===== config.mk =====
export PLATFORM = asap7
export DESIGN_NAME = instr_encoder
export DESIGN_NICKNAME = d
export VERILOG_FILES = /design/src/rtl/instr_encoder_pkg.sv /design/src/rtl/instr_encoder_pack.sv /design/src/rtl/instr_encoder.sv
export SDC_FILE = /design/constraint.sdc
export NUM_CORES = 1
export LEC_CHECK = 0
export BUFFER_PORTS_ARGS = -buffer_cell BUFx3_ASAP7_75t_R
export CAP_MARGIN = 20
export CORE_MARGIN = 1.2
export CORE_UTILIZATION = 52
export CORNER = BC
export DETAILED_ROUTE_END_ITERATION = 16
export PLACE_DENSITY = 0.81
export SLEW_MARGIN = 20
export SYNTH_ARGS = -nofsm -noshare
export SYNTH_HDL_FRONTEND = slang
export SYNTH_SLANG_ARGS = --single-unit

===== constraint.sdc =====
# times in ps, capacitances in fF
create_clock -name clk -period 200 [get_ports clk]
set_input_delay 40 -clock clk [delete_from_list [all_inputs] [get_ports clk]]
set_output_delay 40 -clock clk [all_outputs]
set_load 1 [all_outputs]

===== src/rtl/instr_encoder_pkg.sv =====
// Shared definitions for the RV32 instruction encoder: format codes, the NOP word,
// FSM states and the packer result record. Width macros default here if not preset.
`ifndef INSTR_W
`define INSTR_W 32
`endif
`ifndef WORD_W
`define WORD_W 32
`endif

package instr_encoder_pkg;

    localparam logic [2:0] FMT_R = 3'd0;
    localparam logic [2:0] FMT_I = 3'd1;
    localparam logic [2:0] FMT_S = 3'd2;
    localparam logic [2:0] FMT_B = 3'd3;
    localparam logic [2:0] FMT_U = 3'd4;

    // ADDI x0, x0, 0
    localparam logic [31:0] NOP_WORD = 32'h0000_0013;

    typedef enum logic [1:0] {
        ST_IDLE  = 2'd0,
        ST_RUN   = 2'd1,
        ST_DRAIN = 2'd2,
        ST_DONE  = 2'd3
    } state_t;

    typedef struct packed {
        logic [31:0] word;
        logic        fmt_err;
        logic        range_err;
    } pack_t;

endpackage


===== src/rtl/instr_encoder_pack.sv =====
// Combinational field packer: (fmt, fields) -> {word, fmt_err, range_err}.
// Immediate range checking is compiled in only when IMM_RANGE_CHECK_EN is defined.
module instr_pack
    import instr_encoder_pkg::*;
#(
    parameter int WORD_W = `WORD_W
) (
    input  logic [2:0]        fmt,
    input  logic [6:0]        opcode,
    input  logic [2:0]        funct3,
    input  logic [6:0]        funct7,
    input  logic [4:0]        rd,
    input  logic [4:0]        rs1,
    input  logic [4:0]        rs2,
    input  logic [WORD_W-1:0] imm,
    output pack_t             res
);

    logic range_err;

`ifdef IMM_RANGE_CHECK_EN
    logic signed [WORD_W-1:0] simm;

    assign simm = imm;

    always_comb begin
        range_err = 1'b0;
        case (fmt)
            FMT_I, FMT_S: range_err = (simm < -2048) || (simm > 2047);
            // branch offsets are 13-bit signed and must be halfword aligned
            FMT_B:        range_err = (simm < -4096) || (simm > 4095) || imm[0];
            FMT_U:        range_err = (imm[11:0] != 12'h000);
            default:      range_err = 1'b0;
        endcase
    end
`else
    assign range_err = 1'b0;
`endif

    always_comb begin
        res.word      = 32'h0000_0000;
        res.fmt_err   = 1'b0;
        res.range_err = range_err;
        case (fmt)
            FMT_R:   res.word = {funct7, rs2, rs1, funct3, rd, opcode};
            FMT_I:   res.word = {imm[11:0], rs1, funct3, rd, opcode};
            FMT_S:   res.word = {imm[11:5], rs2, rs1, funct3, imm[4:0], opcode};
            FMT_B:   res.word = {imm[12], imm[10:5], rs2, rs1, funct3, imm[4:1], imm[11], opcode};
            FMT_U:   res.word = {imm[31:12], rd, opcode};
            default: res.fmt_err = 1'b1;
        endcase
    end

endmodule


===== src/rtl/instr_encoder.sv =====
// Streaming RV32 instruction encoder / instruction-memory loader.
// Optional macro IMM_RANGE_CHECK_EN turns out-of-range immediates into NOP + err.
module instr_encoder
    import instr_encoder_pkg::*;
#(
    parameter int INSTR_W = `INSTR_W,
    parameter int WORD_W  = `WORD_W,
    parameter int ADDR_W  = 10
) (
    input  logic               clk,
    input  logic               rst,
    input  logic               start,
    input  logic [ADDR_W-1:0]  base_addr,
    input  logic [ADDR_W:0]    count,
    input  logic               in_valid,
    output logic               in_ready,
    input  logic [2:0]         in_fmt,
    input  logic [6:0]         in_opcode,
    input  logic [2:0]         in_funct3,
    input  logic [6:0]         in_funct7,
    input  logic [4:0]         in_rd,
    input  logic [4:0]         in_rs1,
    input  logic [4:0]         in_rs2,
    input  logic [WORD_W-1:0]  in_imm,
    output logic               imem_we,
    output logic [ADDR_W-1:0]  imem_addr,
    output logic [INSTR_W-1:0] imem_wdata,
    output logic               busy,
    output logic               done,
    output logic               err,
    output logic [ADDR_W-1:0]  err_addr
);

    state_t            state;
    state_t            state_nxt;
    logic [ADDR_W:0]   remaining;
    logic [ADDR_W-1:0] addr_cnt;
    logic              start_go;
    logic              accept;
    logic              last_beat;
    logic              bad;
    pack_t             pk;

    instr_pack #(.WORD_W(WORD_W)) u_pack (
        .fmt    (in_fmt),
        .opcode (in_opcode),
        .funct3 (in_funct3),
        .funct7 (in_funct7),
        .rd     (in_rd),
        .rs1    (in_rs1),
        .rs2    (in_rs2),
        .imm    (in_imm),
        .res    (pk)
    );

    assign start_go  = (state == ST_IDLE) && start;
    assign accept    = in_valid && in_ready;
    assign last_beat = (remaining == (ADDR_W+1)'(1));
    assign bad       = pk.fmt_err | pk.range_err;

    always_ff @(posedge clk) begin
        if (rst) begin
            state <= ST_IDLE;
        end else begin
            state <= state_nxt;
        end
    end

    always_comb begin
        state_nxt = state;
        case (state)
            ST_IDLE: begin
                if (start) begin
                    state_nxt = (count != '0) ? ST_RUN : ST_DONE;
                end
            end
            ST_RUN: begin
                if (accept && last_beat) begin
                    state_nxt = ST_DRAIN;
                end
            end
            ST_DRAIN: state_nxt = ST_DONE;
            ST_DONE:  state_nxt = ST_IDLE;
            default:  state_nxt = ST_IDLE;
        endcase
    end

    always_comb begin
        in_ready = (state == ST_RUN);
        busy     = (state != ST_IDLE);
        done     = (state == ST_DONE);
    end

    // accept -> write register stage: the packed word lands on imem one cycle later
    always_ff @(posedge clk) begin
        if (rst) begin
            imem_we    <= 1'b0;
            imem_addr  <= '0;
            imem_wdata <= '0;
            err        <= 1'b0;
            err_addr   <= '0;
            addr_cnt   <= '0;
            remaining  <= '0;
        end else begin
            imem_we <= accept;
            if (start_go) begin
                addr_cnt  <= base_addr;
                remaining <= count;
                err       <= 1'b0;
            end else if (accept) begin
                imem_addr  <= addr_cnt;
                imem_wdata <= bad ? INSTR_W'(NOP_WORD) : INSTR_W'(pk.word);
                addr_cnt   <= addr_cnt + 1'b1;
                remaining  <= remaining - 1'b1;
                if (bad) begin
                    err <= 1'b1;
                    if (!err) begin
                        err_addr <= addr_cnt;
                    end
                end
            end
        end
    end

endmodule

**Word level (Yosys, flattened, before mapping)**

Index checks and enable logic that the tools add are counted.
Widths: inputs -> output; s select.

- Register bits: 77
- Input bits: 92
- Output and inout bits: 57
- Word-level logic and storage cells: 47

- $add $sub $neg: 2
- Eq/ne operators: 10
- Mux-type cells: 10
- Bitwise operators: 3
- Reductions and logical operators: 14

Operator list:

| kind | count |
|---|---|
| $pmux 32 s5 | 1 |
| $mux 32 | 1 |
| $mux 11 | 2 |
| $mux 10 | 2 |
| $eq 11x1->1 const B | 1 |
| $reduce_bool 11->1 | 1 |
| $sub 11x1->11 const B | 1 |
| $add 10x1->10 const B | 1 |
| $pmux 2 s4 | 1 |
| $eq 3x2->1 const B | 2 |
| $mux 2 | 3 |
| $reduce_and 2->1 | 3 |
| $reduce_or 5->1 | 1 |
| $eq 2x2->1 const B | 2 |
| $reduce_and 4->1 | 1 |
| $reduce_bool 2->1 | 2 |
| $eq 3x1->1 const B | 1 |
| $eq 3x3->1 const B | 1 |
| $logic_and 1x1->1 | 3 |
| $logic_not 3->1 | 1 |
| $not 1->1 | 3 |
| $eq 2x1->1 const B | 1 |
| $logic_not 2->1 | 1 |
| $ne 2x1->1 const B | 1 |
| 2 further kinds | 2 |

**Logic depth before layout (Yosys ltp)**

Gate-level depths: netlist (run 1).

- Depth after elaboration: 5
- Gate-level depth with buffers: 7
- Depth with buffers taken out: 4

**By module**

A second synthesis (run 1) with hierarchy kept.

- Cells, all modules: 470
- Area, all modules: 60.551 µm²

Modules (own cells, without submodules):

| module | instances | cells an instance | area each (µm²) | seq. area each (µm²) |
|---|---|---|---|---|
| instr_encoder | 1 | 381 | 51.176 | 22.453 |
| instr_pack | 1 | 89 | 9.375 | 0.000 |

**Worst setup path before layout (run 1)**

Ideal clock, no wire load.

- Kind: flip-flop to flip-flop
- Start: register state[1]
- End: register remaining[6]
- Setup time: 15.1 ps
- Arrival: 162.9 ps
- Data required time: 184.9 ps
- Path slack: 21.9 ps
- Cell stages (with the launch flop): 6
- Path buffers: 2
- Clock period less this slack: 178.1 ps
- Cells stage by stage: DFFHQNx1 > BUFx4f > AND3x4 > BUFx2 > AND3x1 > OA31x2

- Word-level cells in the longest chain between the ends: 3
- Elaborated cells on any way between the ends: 6
- Those cells by class: eq/ne: 1; mux: 1; reduce/logical: 4

Ends and longest elaborated chain:

| what | line | RTL |
|---|---|---|
| from (decl) | instr_encoder.sv:34 | `state_t state;` |
| from (signal assigned) | instr_encoder.sv:65 | `state <= state_nxt;` |
| $eq 2x1->1 or $logic_not 2->1 (tied branches) | instr_encoder.sv:89, instr_encoder.sv:56 |  |
| $logic_and 1x1->1 (on tied branches) | instr_encoder.sv:57, instr_encoder.sv:56 |  |
| $reduce_bool 2->1 (no line) or $mux 11 (tied branches) | - |  |
| to (signal assigned) | instr_encoder.sv:108 | `remaining <= count;` |
| to (signal assigned) | instr_encoder.sv:114 | `remaining <= remaining - 1'b1;` |
| to (decl) | instr_encoder.sv:36 | `logic [ADDR_W:0] remaining;` |

Parallel ways exist; a longest one is shown, timed or not.
A chain may end at the register's enable or synchronous reset.

**Worst setup path in the final report (run 1)**

- Start: register state[0]
- End: register imem_wdata[29]

- Word-level cells in the longest chain between the ends: 4
- Elaborated cells on any way between the ends: 6
- Those cells by class: eq/ne: 1; bitwise: 1; reduce/logical: 4

Ends and longest elaborated chain:

| what | line | RTL |
|---|---|---|
| $logic_not 2->1 | instr_encoder.sv:56 | `assign start_go = (state == ST_IDLE) && start;` |
| $logic_and 1x1->1 | instr_encoder.sv:56 |  |
| $not 1->1 (no line) | - |  |
| $reduce_and 2->1 (no line) * | - |  |
| to (signal assigned) | instr_encoder.sv:112 | `imem_wdata <= bad ? INSTR_W'(NOP_WORD) : INSTR_W'(pk.word);` |
| to (decl) | instr_encoder.sv:27 | `output logic [INSTR_W-1:0] imem_wdata,` |

Every way passes the cells marked *; elsewhere a longest branch is shown, timed or not.

==> results of run 1 <==
==> power groups by stage <==
| stage | logic [W] | registers [W] | clock network, W |
|---|---|---|---|
| floorplan | 0.000333 | 0.000715 | 0 |
| global placement | 0.000473 | 0.000714 | 0 |
| detailed placement | 0.000477 | 0.000714 | 0 |
| CTS | 0.000489 | 0.000692 | 0.000403 |
| global route | 0.000508 | 0.000694 | 0.000422 |
| finish | 0.000488 | 0.000692 | 0.000400 |
==> cells by family (layout without fill, tap and decap cells) <==
kind of cell	Yosys count	count (layout)	share of synthesized area
XOR/XNOR	3	3	0.00808
flip-flops	77	77	0.377
AO/OA/AOI/OAI	180	180	0.350
AND/OR/NAND/NOR	87	87	0.149
buffers and inverters	117	275	0.116
==> registers in the layout, indices dropped and copies added, names as in the netlist <==
signal,count
imem_wdata,32
remaining,11
addr_cnt,10
err_addr,10
imem_addr,10
state,2
err,1
imem_we,1
==> synth_stat cells, types with 9 or more instances <==
| cell type | n |
|---|---|
| NAND2x1 | 13 |
| AND2x2 | 14 |
| BUFx3 | 9 |
| OA211x2 | 39 |
| INVx1 | 80 |
| DFFHQNx1 | 77 |
| OA21x2 | 45 |
| AO221x1 | 11 |
| AOI21x1 | 9 |
| AO32x1 | 24 |
| AO21x1 | 28 |
| AND3x1 | 10 |
| BUFx2 | 16 |
==> what timing repair did <==
item,4_1_cts,5_1_grt
resized for setup,5,1
hold endpoints to repair,0,0
setup buffers,4,1
setup endpoints to repair,2,2
==> worst max-delay path, delay by kind of cell, from the launching register on <==
family	cells	cell delay (ps)
AO/OA/AOI/OAI	2	35
AND/OR/NAND/NOR	1	32
buffers and inverters	3	58
flip-flops	1	54
==> cell type report <==
type                    count  area (µm²)  area share
multi-input cells         270        30.3       0.397
flip-flops and latches     77        22.5       0.295
repair buffers            176        15.6       0.204
inverters                  83        3.72      0.0487
well taps                  78        2.27      0.0298
clock buffers              11        1.22      0.0161
clock inverters             5       0.729     0.00956
==> how the worst max path moves through the flow <==
stage / startpoint / endpoint
after CTS: state[0]$_SDFFE_PP0P_ / in_ready
after global placement: in_valid / imem_wdata[13]$_SDFFE_PP0P_
after floorplan: state[1]$_SDFFE_PP0P_ / remaining[6]$_SDFFE_PP0P_
after global routing: state[0]$_SDFFE_PP0P_ / addr_cnt[9]$_SDFFE_PP0P_
final: state[0]$_SDFFE_PP0P_ / imem_wdata[29]$_SDFFE_PP0P_
after detailed placement: in_valid / imem_wdata[13]$_SDFFE_PP0P_
==> metrics by stage <==
step	power, W	util	cells	worst slack, ps	hold WS, ps
6_report	0.00158	0.681	700	7.54	5.00
5_1_grt	0.00162	0.681	700	0.515	2.57
4_1_cts	0.00158	0.682	701	3.54	4.17
3_5_place_dp	0.00119	0.660	681	15.3	40.4
3_3_place_gp	0.00119	0.660	681	17.9	40.7
2_1_floorplan	0.00105	-	464	21.9	39.2
==> per-layer routing <==
layer,wire length (µm),share of wire
M6,0,0
M2,524,0.35
M3,699,0.47
M7,0,0
M5,97,0.065
M4,161,0.11
==> summary.md, run 1 <==
| Metric | Value |
|---|---|
| Status | completed |
| Area Overhead vs Synth | 28.1% |
| Maximum Capacitance Violations | 0 |
| Share of cells above drive strength 1 | 0.511 |
| Post-synthesis cell type count | 40 |
| Worst Hold Class | primary input to flip-flop |
| Fmax | about 5200 MHz |
| Dominant cell type by area after synthesis | DFFHQNx1 |
| GRT Residual Overflow | 0 |
| Clock Power Share | 0.253 |
| Final Skew | approximately 3.4 ps |
| Most numerous cell on the critical path | OA21x2 |
| DPL Wire Length | ~1200 µm |
| Number of detailed-route iterations in the first pass | 4 |
| I/O pins | between 100 and 150 |
| R2R Path End | imem_wdata[29]$_SDFFE_PP0P_ |
| Synth area leaders | DFFHQNx1 38%, OA21x2 7.7%, OA211x2 7.6% |
| Net Count, Synth | 556 |
| Switching Share | 0.306 |
| Clock Latency Late Sink | ~48 ps |
| Worst EP arrival | about 230 ps |
| Final Cell Area | 76.3 µm² |
| Slowest stage delay, CP | between 50 and 60 ps |
| Mean Syn Cell Area | roughly 0.13 µm² |
| Period utilisation layout | 0.962 |
| Hold Crit Endpoint | remaining[9]$_SDFFE_PP0P_ |
| CTS tree | done |
| Bufs on Longest Clock Path | 2 |
| CTS Buf Count | 9 |
| Routed Antenna Nets | 0 |
| Post-layout min period | around 190 ps |
| Ys async rst share | 0 |
| Global-route wire length before repair | 2310 µm |
| Worst vdd ir | ~9.2 mV |
| CP Data Required Time | around 240 ps |
| GRT Max-Usage Layer | M2 |
| P_int | 0.00110 W |
| NumNets Final | 709 |
| Slew HR | 0.803 |
| RSZ-0062 raised after global routing | false |
| Startpoint types | flip-flop |
| CTS clock-pin slew for the worst setup and hold paths | 21 ps |
| Top-area cell type share of the netlist area | 0.377 |
| Vias per cell | 7.25 |
| Die Area | about 170 µm² |
| GRT M3 Usage | 0.209 |
| Switch Pwr | approximately 0.00048 W |
| Sequential area share after synthesis | 0.377 |
| Core area | 112 µm² |
| Cell area after synthesis | 59.5 µm² |
| Starting DRT DRC Count | approximately 120 |
| Routed len/inst | about 2.1 µm |
| Die Ht | approximately 13 µm |
| Reg2Reg Setup Slack | 8 ps |
| CTS Root Cell | BUFx4 |
| Flop pwr share | 0.438 |
| Total vias in the final route | between 5000 and 6000 |
| Hold-fix buffers, CTS | 0 |
| Grt M2 use | 0.221 |
| Num rows | 39 |
| Slowest library cell on the worst path | DFFHQNx2 |
| Vias in the first global route | a little under 5000 |
| Mapped Cells | ~460 |
| Diodes inserted | 0 |
| Worst r2r src | state[0]$_SDFFE_PP0P_ |
| Worst hold start | count[9] |
| Setup-failing EPs final | 0 |
| DRC errors left | 0 |
| Crit path cell chain | INVx3 > BUFx3 > AND3x4 > BUFx6f > OA21x2 > OA21x2 |
| DIE WIDTH | around 13 µm |
| Total Wirelength | roughly 1500 µm |
| H-tree depth | 3 |
| Gpl congestion | 0.580 |
| Crit path max fanout | 22 |
| Most frequent cells in the layout | 173 x BUFx3, 80 x INVx1, 76 x DFFHQNx1 |
| Setup TNS | 0 ps |
| Seq cells post-synth | a little under 80 |
| CP endpoint kind | flip-flop |
| FF-to-FF path depth | 6 |
| Port-buffer cells | around 150 |
| Slew Limit Fails | 0 |
| Largest net degree at the start of global routing | 55 |
| PwrDens | between 20000 and 25000 mW/mm² |
| Gate power share | 0.309 |
| GR Util M4 | 0.0380 |
| Clock Sink Count | 77 |
| Fillers | approximately 610 |
| Final Hold Viols | 0 |
| Setup CP Type | flip-flop to flip-flop |
| Hold Path Stages | 3 |
| Leak | between 40 and 50 nW |
| Most common cell after layout, fill and taps aside | BUFx3 |
| Yosys warns | 1 |
| Initial core utilization | 0.531 |
| Most used DFF post-synth | DFFHQNx1 |
| Least-Margin Pin Slew | between 60 and 70 ps |
| Placed inst area | around 74 µm² |
| GRT Util Overall | 0.105 |
Note: power is estimated with default switching activity, not from simulation.
==> run 2: changes to the inputs <==
--- a/config.mk
+++ b/config.mk
@@ -7,7 +7,7 @@
 export LEC_CHECK = 0
 export BUFFER_PORTS_ARGS = -buffer_cell BUFx3_ASAP7_75t_R
 export CAP_MARGIN = 20
-export CORE_MARGIN = 1.2
+export CORE_MARGIN = 1.5
 export CORE_UTILIZATION = 52
 export CORNER = BC
 export DETAILED_ROUTE_END_ITERATION = 16
==> run 2 against run 1 <==
Register-to-register slack lost 6 ps. Critical endpoint is now imem_wdata[15]$_SDFFE_PP0P_. Critical path type unchanged. Maximum frequency fell by 3.2%. Clock skew up 0.67 ps. Die area up 9.4%.
==> summary.md, run 2 (synthesized netlist as in run 1, its figures left out) <==
| Metric | Value |
|---|---|
| Max FFs per register | 32 (unchanged) |
| Crit path max fanout | 19 (-14%) |
| CTS tree | done |
| Status | completed |
| Diodes inserted | 0 (unchanged) |
| Clock Latency Late Sink | 49 ps (about the same) |
| Routed len/inst | 2.18 µm (+2.8%) |
| Maximum Capacitance Violations | 0 (unchanged) |
| DRC errors left | 0 (unchanged) |
| Slowest stage delay, CP | 54 ps (about the same) |
| Num rows | 39 (unchanged) |
| Port-buffer cells | 148 (unchanged) |
| DIE WIDTH | 13.7 µm (+4.6%) |
| Leak | 51.9 nW (+4.1%) |
| Clock Sink Count | 77 (unchanged) |
| Worst Hold Class | primary input to flip-flop |
| CTS Root Cell | BUFx4 |
| Setup-failing EPs final | 0 (unchanged) |
| Share of cells above drive strength 1 | 0.517 (+0.00549) |
| Least-Margin Pin Slew | 74.2 ps (+11.3 ps) |
| Period utilisation layout | 0.994 (+0.0319) |
| CTS clock-pin slew for the worst setup and hold paths | 21 ps (about the same) |
| Vias in the first global route | 4821 (-1.6%) |
| Die Area | 188 µm² (+9.4%) |
| Slew Limit Fails | 0 (unchanged) |
| Core area | 112 µm² (unchanged) |
| Total Wirelength | 1530 µm (+3.5%) |
| Final Skew | 4.11 ps (+0.671 ps) |
| WP buf/inv | 3 (unchanged) |
| Number of detailed-route iterations in the first pass | 4 (unchanged) |
| Slowest library cell on the worst path | DFFHQNx2 |
| NumNets Final | 714 (+0.71%) |
| Initial core utilization | 0.531 (unchanged) |
| Final Hold Viols | 0 (unchanged) |
| GRT Util Overall | 0.0964 (-0.00859) |
| Startpoint types | flip-flop |
| Setup CP Type | flip-flop to flip-flop |
| Total vias in the final route | 5215 (+2.8%) |
| Placed inst area | 74.0 µm² (+0.16%) |
| CP Data Required Time | 246 ps (+5 ps) |
| H-tree depth | 3 (unchanged) |
| Largest net degree at the start of global routing | 41 (-25%) |
| GRT Residual Overflow | 0 (unchanged) |
| Die Ht | 13.7 µm (+4.6%) |
| PwrDens | 22300 mW/mm² (+7.8%) |
| Worst vdd ir | 9.57 mV (+4.1%) |
| DPL Wire Length | 1170 µm (+1.9%) |
| Core Util, Final | 0.693 (+0.0118) |
| Post-layout min period | 199 ps (+6.38 ps) |
| Vias per cell | 7.40 (+2.1%) |
| Worst EP arrival | 244 ps (+12 ps) |
| Biggest register | imem_wdata |
| Final Cell Area | 77.6 µm² (+1.7%) |
| RSZ-0062 raised after global routing | true |
| Gpl congestion | 0.560 (-3.5%) |
| Global-route wire length before repair | 2410 µm (+4.6%) |
| Routed Antenna Nets | 0 (unchanged) |
| CP endpoint kind | flip-flop |
| Area Overhead vs Synth | 30.3% |
| CTS Buf Count | 9 (unchanged) |
| Most common cell after layout, fill and taps aside | BUFx3 |
| Hold-fix buffers, CTS | 0 (unchanged) |
| Slew HR | 0.768 (-0.0353) |
| Fillers | 585 (-4.7%) |
| Most numerous cell on the critical path | BUFx6f |
| I/O pins | 149 (unchanged) |
| Setup TNS | 0 ps (unchanged) |
| Largest regs | imem_wdata x32, remaining x11 |
| Starting DRT DRC Count | 186 (+54%) |
| Family with the most delay on the worst path | flip-flops |
| Fmax | 5030 MHz (-3.2%) |
| Most frequent cells in the layout | 172 x BUFx3, 79 x INVx1, 75 x DFFHQNx1 |
| Crit path cell chain | BUFx6f > INVx2 > OR3x1 > BUFx6f > AO221x1 > OA211x2 |
| Bufs on Longest Clock Path | 2 (unchanged) |
[run 2: cell types whose count changed in the layout (fill, tap and decap cells not counted)]
cell          delta
BUFx12           +1
BUFx24           +2
BUFx3            -1
BUFx6f           +6
CKINVDCx6p67     -1
DFFHQNx1         -1
DFFHQNx2         +1
INVx1            -1
INVx2            +1
INVx3            -1
INVx4            +1
INVx5            -2
NAND2x1          +1
NAND2x2          -1
[run 2: layer usage]
layer,track usage,wire length (µm),vias up
M5,0.0470,111,0
M2,0.209,538,2708
M4,0.0367,176,109
M1,-,-,1975
M6,0,0,0
M7,0,0,-
M3,0.180,707,423
[run 2: timing repair]
action                                  CTS  global route
setup buffers                             2             6
pin swaps                                 0             1
endpoints found under the setup margin    3             3
gates resized for setup                   2             7
[run 2: final timing paths]
check | start | endpoint | slack [ps] | cells after the start
max reg2reg | state[1]$_SDFFE_PP0P_ | imem_wdata[15]$_SDFFE_PP0P_ | 1 | 6
max | state[1]$_SDFFE_PP0P_ | imem_wdata[15]$_SDFFE_PP0P_ | 1 | 6
min reg2reg | imem_addr[0]$_SDFFE_PP0P_ | imem_addr[0]$_SDFFE_PP0P_ | 41 | 1
min | count[9] | remaining[9]$_SDFFE_PP0P_ | 3 | 3
[run 2: area by class of cell]
| class | count | area (µm²) | area share |
|---|---|---|---|
| Sequential cell | 77 | 22.5 | 0.290 |
| Timing Repair Buffer | 181 | 16.4 | 0.211 |
| Tap cell | 78 | 2.27 | 0.0293 |
| Clock inverter | 2 | 0.175 | 0.00225 |
| Inverter | 83 | 3.75 | 0.0483 |
| Multi-Input combinational cell | 270 | 30.2 | 0.390 |
| Clock buffer | 14 | 2.33 | 0.0301 |
[run 2: power breakdown]
group / internal (W) / leakage (nW) / switching, W
Clock: 0.000320 / 2.23 / 0.000217
Sequential: 0.000661 / 12.6 / 0.0000341
Combinational: 0.000280 / 37.0 / 0.000221
Total: 0.00126 / 51.9 / 0.000472
[run 2: per-stage QoR]
stage | std cells | power, W | setup WS, ps | hold WS, ps
final | 705 | 0.00173 | 1.16 | 3.42
after floorplan | 464 | 0.00105 | 21.9 | 39.2
after global routing | 705 | 0.00178 | -2.77 | 2.88
after global placement | 681 | 0.00119 | 1.82 | 40.6
after CTS | 699 | 0.00172 | -5.00 | 3.05
after detailed placement | 681 | 0.00119 | -1.77 | 40.5
[run 2: worst min-delay path: stages]
cell and delay [ps]:
BUFx3 11, AOI22x1 7, AOI21x1 7
==> run 3: changes to the inputs <==
--- a/config.mk
+++ b/config.mk
@@ -12,6 +12,7 @@
 export CORNER = BC
 export DETAILED_ROUTE_END_ITERATION = 16
 export PLACE_DENSITY = 0.81
+export RECOVER_POWER = 25
 export SLEW_MARGIN = 20
 export SYNTH_ARGS = -nofsm -noshare
 export SYNTH_HDL_FRONTEND = slang
==> run 3 against run 2 <==
Die area unchanged. Utilization down 0.30 points. Combinational power down 1%. Via count unchanged. Clock power about the same. Largest cell class unchanged.
==> summary.md, run 3 (synthesized netlist as in run 1, its figures left out) <==
| Metric | Value |
|---|---|
| Die Ht | 13.7 µm (unchanged) |
| CP Data Required Time | 160 ps (-86 ps) |
| Worst EP arrival | 158 ps (-87 ps) |
| Area Overhead vs Synth | 29.8% |
| Starting DRT DRC Count | 180 (-3.2%) |
| M3 wire length | 706 µm (-0.14%) |
| Clock Latency Late Sink | 49 ps (about the same) |
| Crit path cell chain | BUFx3 > NOR2x1 > BUFx3 |
| Most common cell after layout, fill and taps aside | BUFx3 |
| CTS Root Cell | BUFx4 |
| Worst vdd ir | 9.55 mV (-0.18%) |
| DIE WIDTH | 13.7 µm (unchanged) |
| Critical Path Stages | 3 (-3) |
| Vias per cell | 7.40 (unchanged) |
| Post-layout min period | 198 ps (-1.22 ps) |
| Fmax | 5060 MHz (+0.62%) |
| Switching Share | 0.273 (+0.000756) |
| CTS Buf Count | 9 (unchanged) |
| DRC errors left | 0 (unchanged) |
| Slowest stage delay, CP | 58 ps (+4 ps) |
| Die Area | 188 µm² (unchanged) |
| Bufs on Longest Clock Path | 2 (unchanged) |
| Period utilisation layout | 0.988 (-0.00608) |
| Worst Hold Class | primary input to flip-flop |
| Total vias in the final route | 5215 (unchanged) |
| Leak | 51.2 nW (-1.3%) |
| Share of cells above drive strength 1 | 0.517 (unchanged) |
| Total Wirelength | 1540 µm (about the same) |
| Gpl congestion | 0.560 (unchanged) |
| Least-Margin Pin Slew | 74.4 ps (+0.210 ps) |
| Design Power | 0.00173 W (-0.26%) |
| P_int | 0.00126 W (-0.37%) |
| Final Hold Viols | 0 (unchanged) |
| WP buf/inv | 2 (-1) |
| Slowest library cell on the worst path | DFFHQNx2 |
| Clock Sink Count | 77 (unchanged) |
| FF-to-FF path depth | 6 (unchanged) |
| Biggest register | imem_wdata |
| Global-route wire length before repair | 2410 µm (unchanged) |
| Most numerous cell on the critical path | BUFx3 |
| Final Skew | 4.06 ps (-0.0444 ps) |
| Setup CP Type | flip-flop to output pin |
| Num rows | 39 (unchanged) |
| Gate power share | 0.287 (-0.002) |
| Hold Path Stages | 3 (unchanged) |
| Maximum Capacitance Violations | 0 (unchanged) |
| Setup-failing EPs final | 0 (unchanged) |
| CTS clock-pin slew for the worst setup and hold paths | 21 ps (about the same) |
| Slew HR | 0.767 (about the same) |
| Core area | 112 µm² (unchanged) |
| M2 wire length | 545 µm (+1.3%) |
| Largest regs | imem_wdata x32, remaining x11 |
| Number of detailed-route iterations in the first pass | 4 (unchanged) |
| GRT Residual Overflow | 0 (unchanged) |
| Startpoint types | flip-flop |
| I/O pins | 149 (unchanged) |
| NumNets Final | 714 (unchanged) |
| Largest net degree at the start of global routing | 41 (unchanged) |
| PwrDens | 22400 mW/mm² (+0.17%) |
| Diodes inserted | 0 (unchanged) |
| GRT Util Overall | 0.0964 (unchanged) |
| DPL Wire Length | 1170 µm (unchanged) |
| Most frequent cells in the layout | 149 x BUFx3, 79 x INVx1, 75 x DFFHQNx1 |
| Crit path max fanout | 4 (-15) |
| Routed len/inst | 2.18 µm (about the same) |
| Family with the most delay on the worst path | flip-flops |
| M4 WL | 171 µm (-2.8%) |
| H-tree depth | 3 (unchanged) |
| Initial core utilization | 0.531 (unchanged) |
| Max FFs per register | 32 (unchanged) |
| Vias in the first global route | 4821 (unchanged) |
| CTS tree | done |
| Worst hold margin | 3.46 ps (+0.0338 ps) |
| Flop pwr share | 0.402 (about the same) |
| Status | completed |
| Clock Power Share | 0.311 (about the same) |
| RSZ-0062 raised after global routing | true |
| Slew Limit Fails | 0 (unchanged) |
| Switch Pwr | 0.000473 W (about the same) |
| CP endpoint kind | output pin |
| Routed Antenna Nets | 0 (unchanged) |
| Port-buffer cells | 148 (unchanged) |
[run 3: power by group through the flow]
stage	Sequential, W	Combinational [W]	Clock, W
2_1_floorplan	0.000715	0.000333	0
3_3_place_gp	0.000716	0.000474	0
3_5_place_dp	0.000717	0.000478	0
4_1_cts	0.000694	0.000485	0.000540
5_1_grt	0.000697	0.000516	0.000557
6_report	0.000695	0.000497	0.000537
[run 3: final timing paths]
kind | start | to | slack, ps
max | state[0]$_SDFFE_PP0P_ | done | 2
max reg2reg | state[1]$_SDFFE_PP0P_ | imem_wdata[15]$_SDFFE_PP0P_ | 3
min | count[9] | remaining[9]$_SDFFE_PP0P_ | 3
min reg2reg | imem_addr[0]$_SDFFE_PP0P_ | imem_addr[0]$_SDFFE_PP0P_ | 41
[run 3: metrics by stage]
step                std cells  setup slack [ps]  instance area (µm²)  TNS [ps]   util
finish                    705              2.37                 77.3         0  0.690
detailed placement        681             -1.77                 74.0     -5.38  0.661
global route              705             -2.77                 77.3     -5.76  0.690
global placement          681              1.82                 74.0         0  0.661
floorplan                 464              21.9                 59.5         0      -
CTS                       699             -5.00                 76.8     -9.94  0.685
[run 3: repair_timing]
| item | 4_1_cts | 5_1_grt |
|---|---|---|
| hold buffers | 0 | 0 |
| pin swaps | 0 | 1 |
| resized for setup | 2 | 7 |
| endpoints found under the setup margin | 3 | 3 |
| setup buffers | 2 | 6 |
[run 3: layer usage]
layer | share of wire | vias to the layer above | track usage
M7 | 0 | - | 0
M6 | 0 | 0 | 0
M5 | 0.072 | 0 | 0.0470
M4 | 0.11 | 107 | 0.0367
M3 | 0.46 | 425 | 0.180
M2 | 0.36 | 2708 | 0.209
M1 | - | 1975 | -
[run 3: final cells by class]
| cell class | instances | area, µm² |
|---|---|---|
| fillers | 602 | 34.8 |
| multi-input cells | 270 | 30.2 |
| flip-flops and latches | 77 | 22.5 |
| repair buffers | 181 | 16.0 |
| inverters | 83 | 3.75 |
| clock buffers | 14 | 2.33 |
| well taps | 78 | 2.27 |
| clock inverters | 2 | 0.175 |
[run 3: worst min-delay path, cell delays in order]
cell     delay (ps)
BUFx3            11
AOI22x1           7
AOI21x1           7
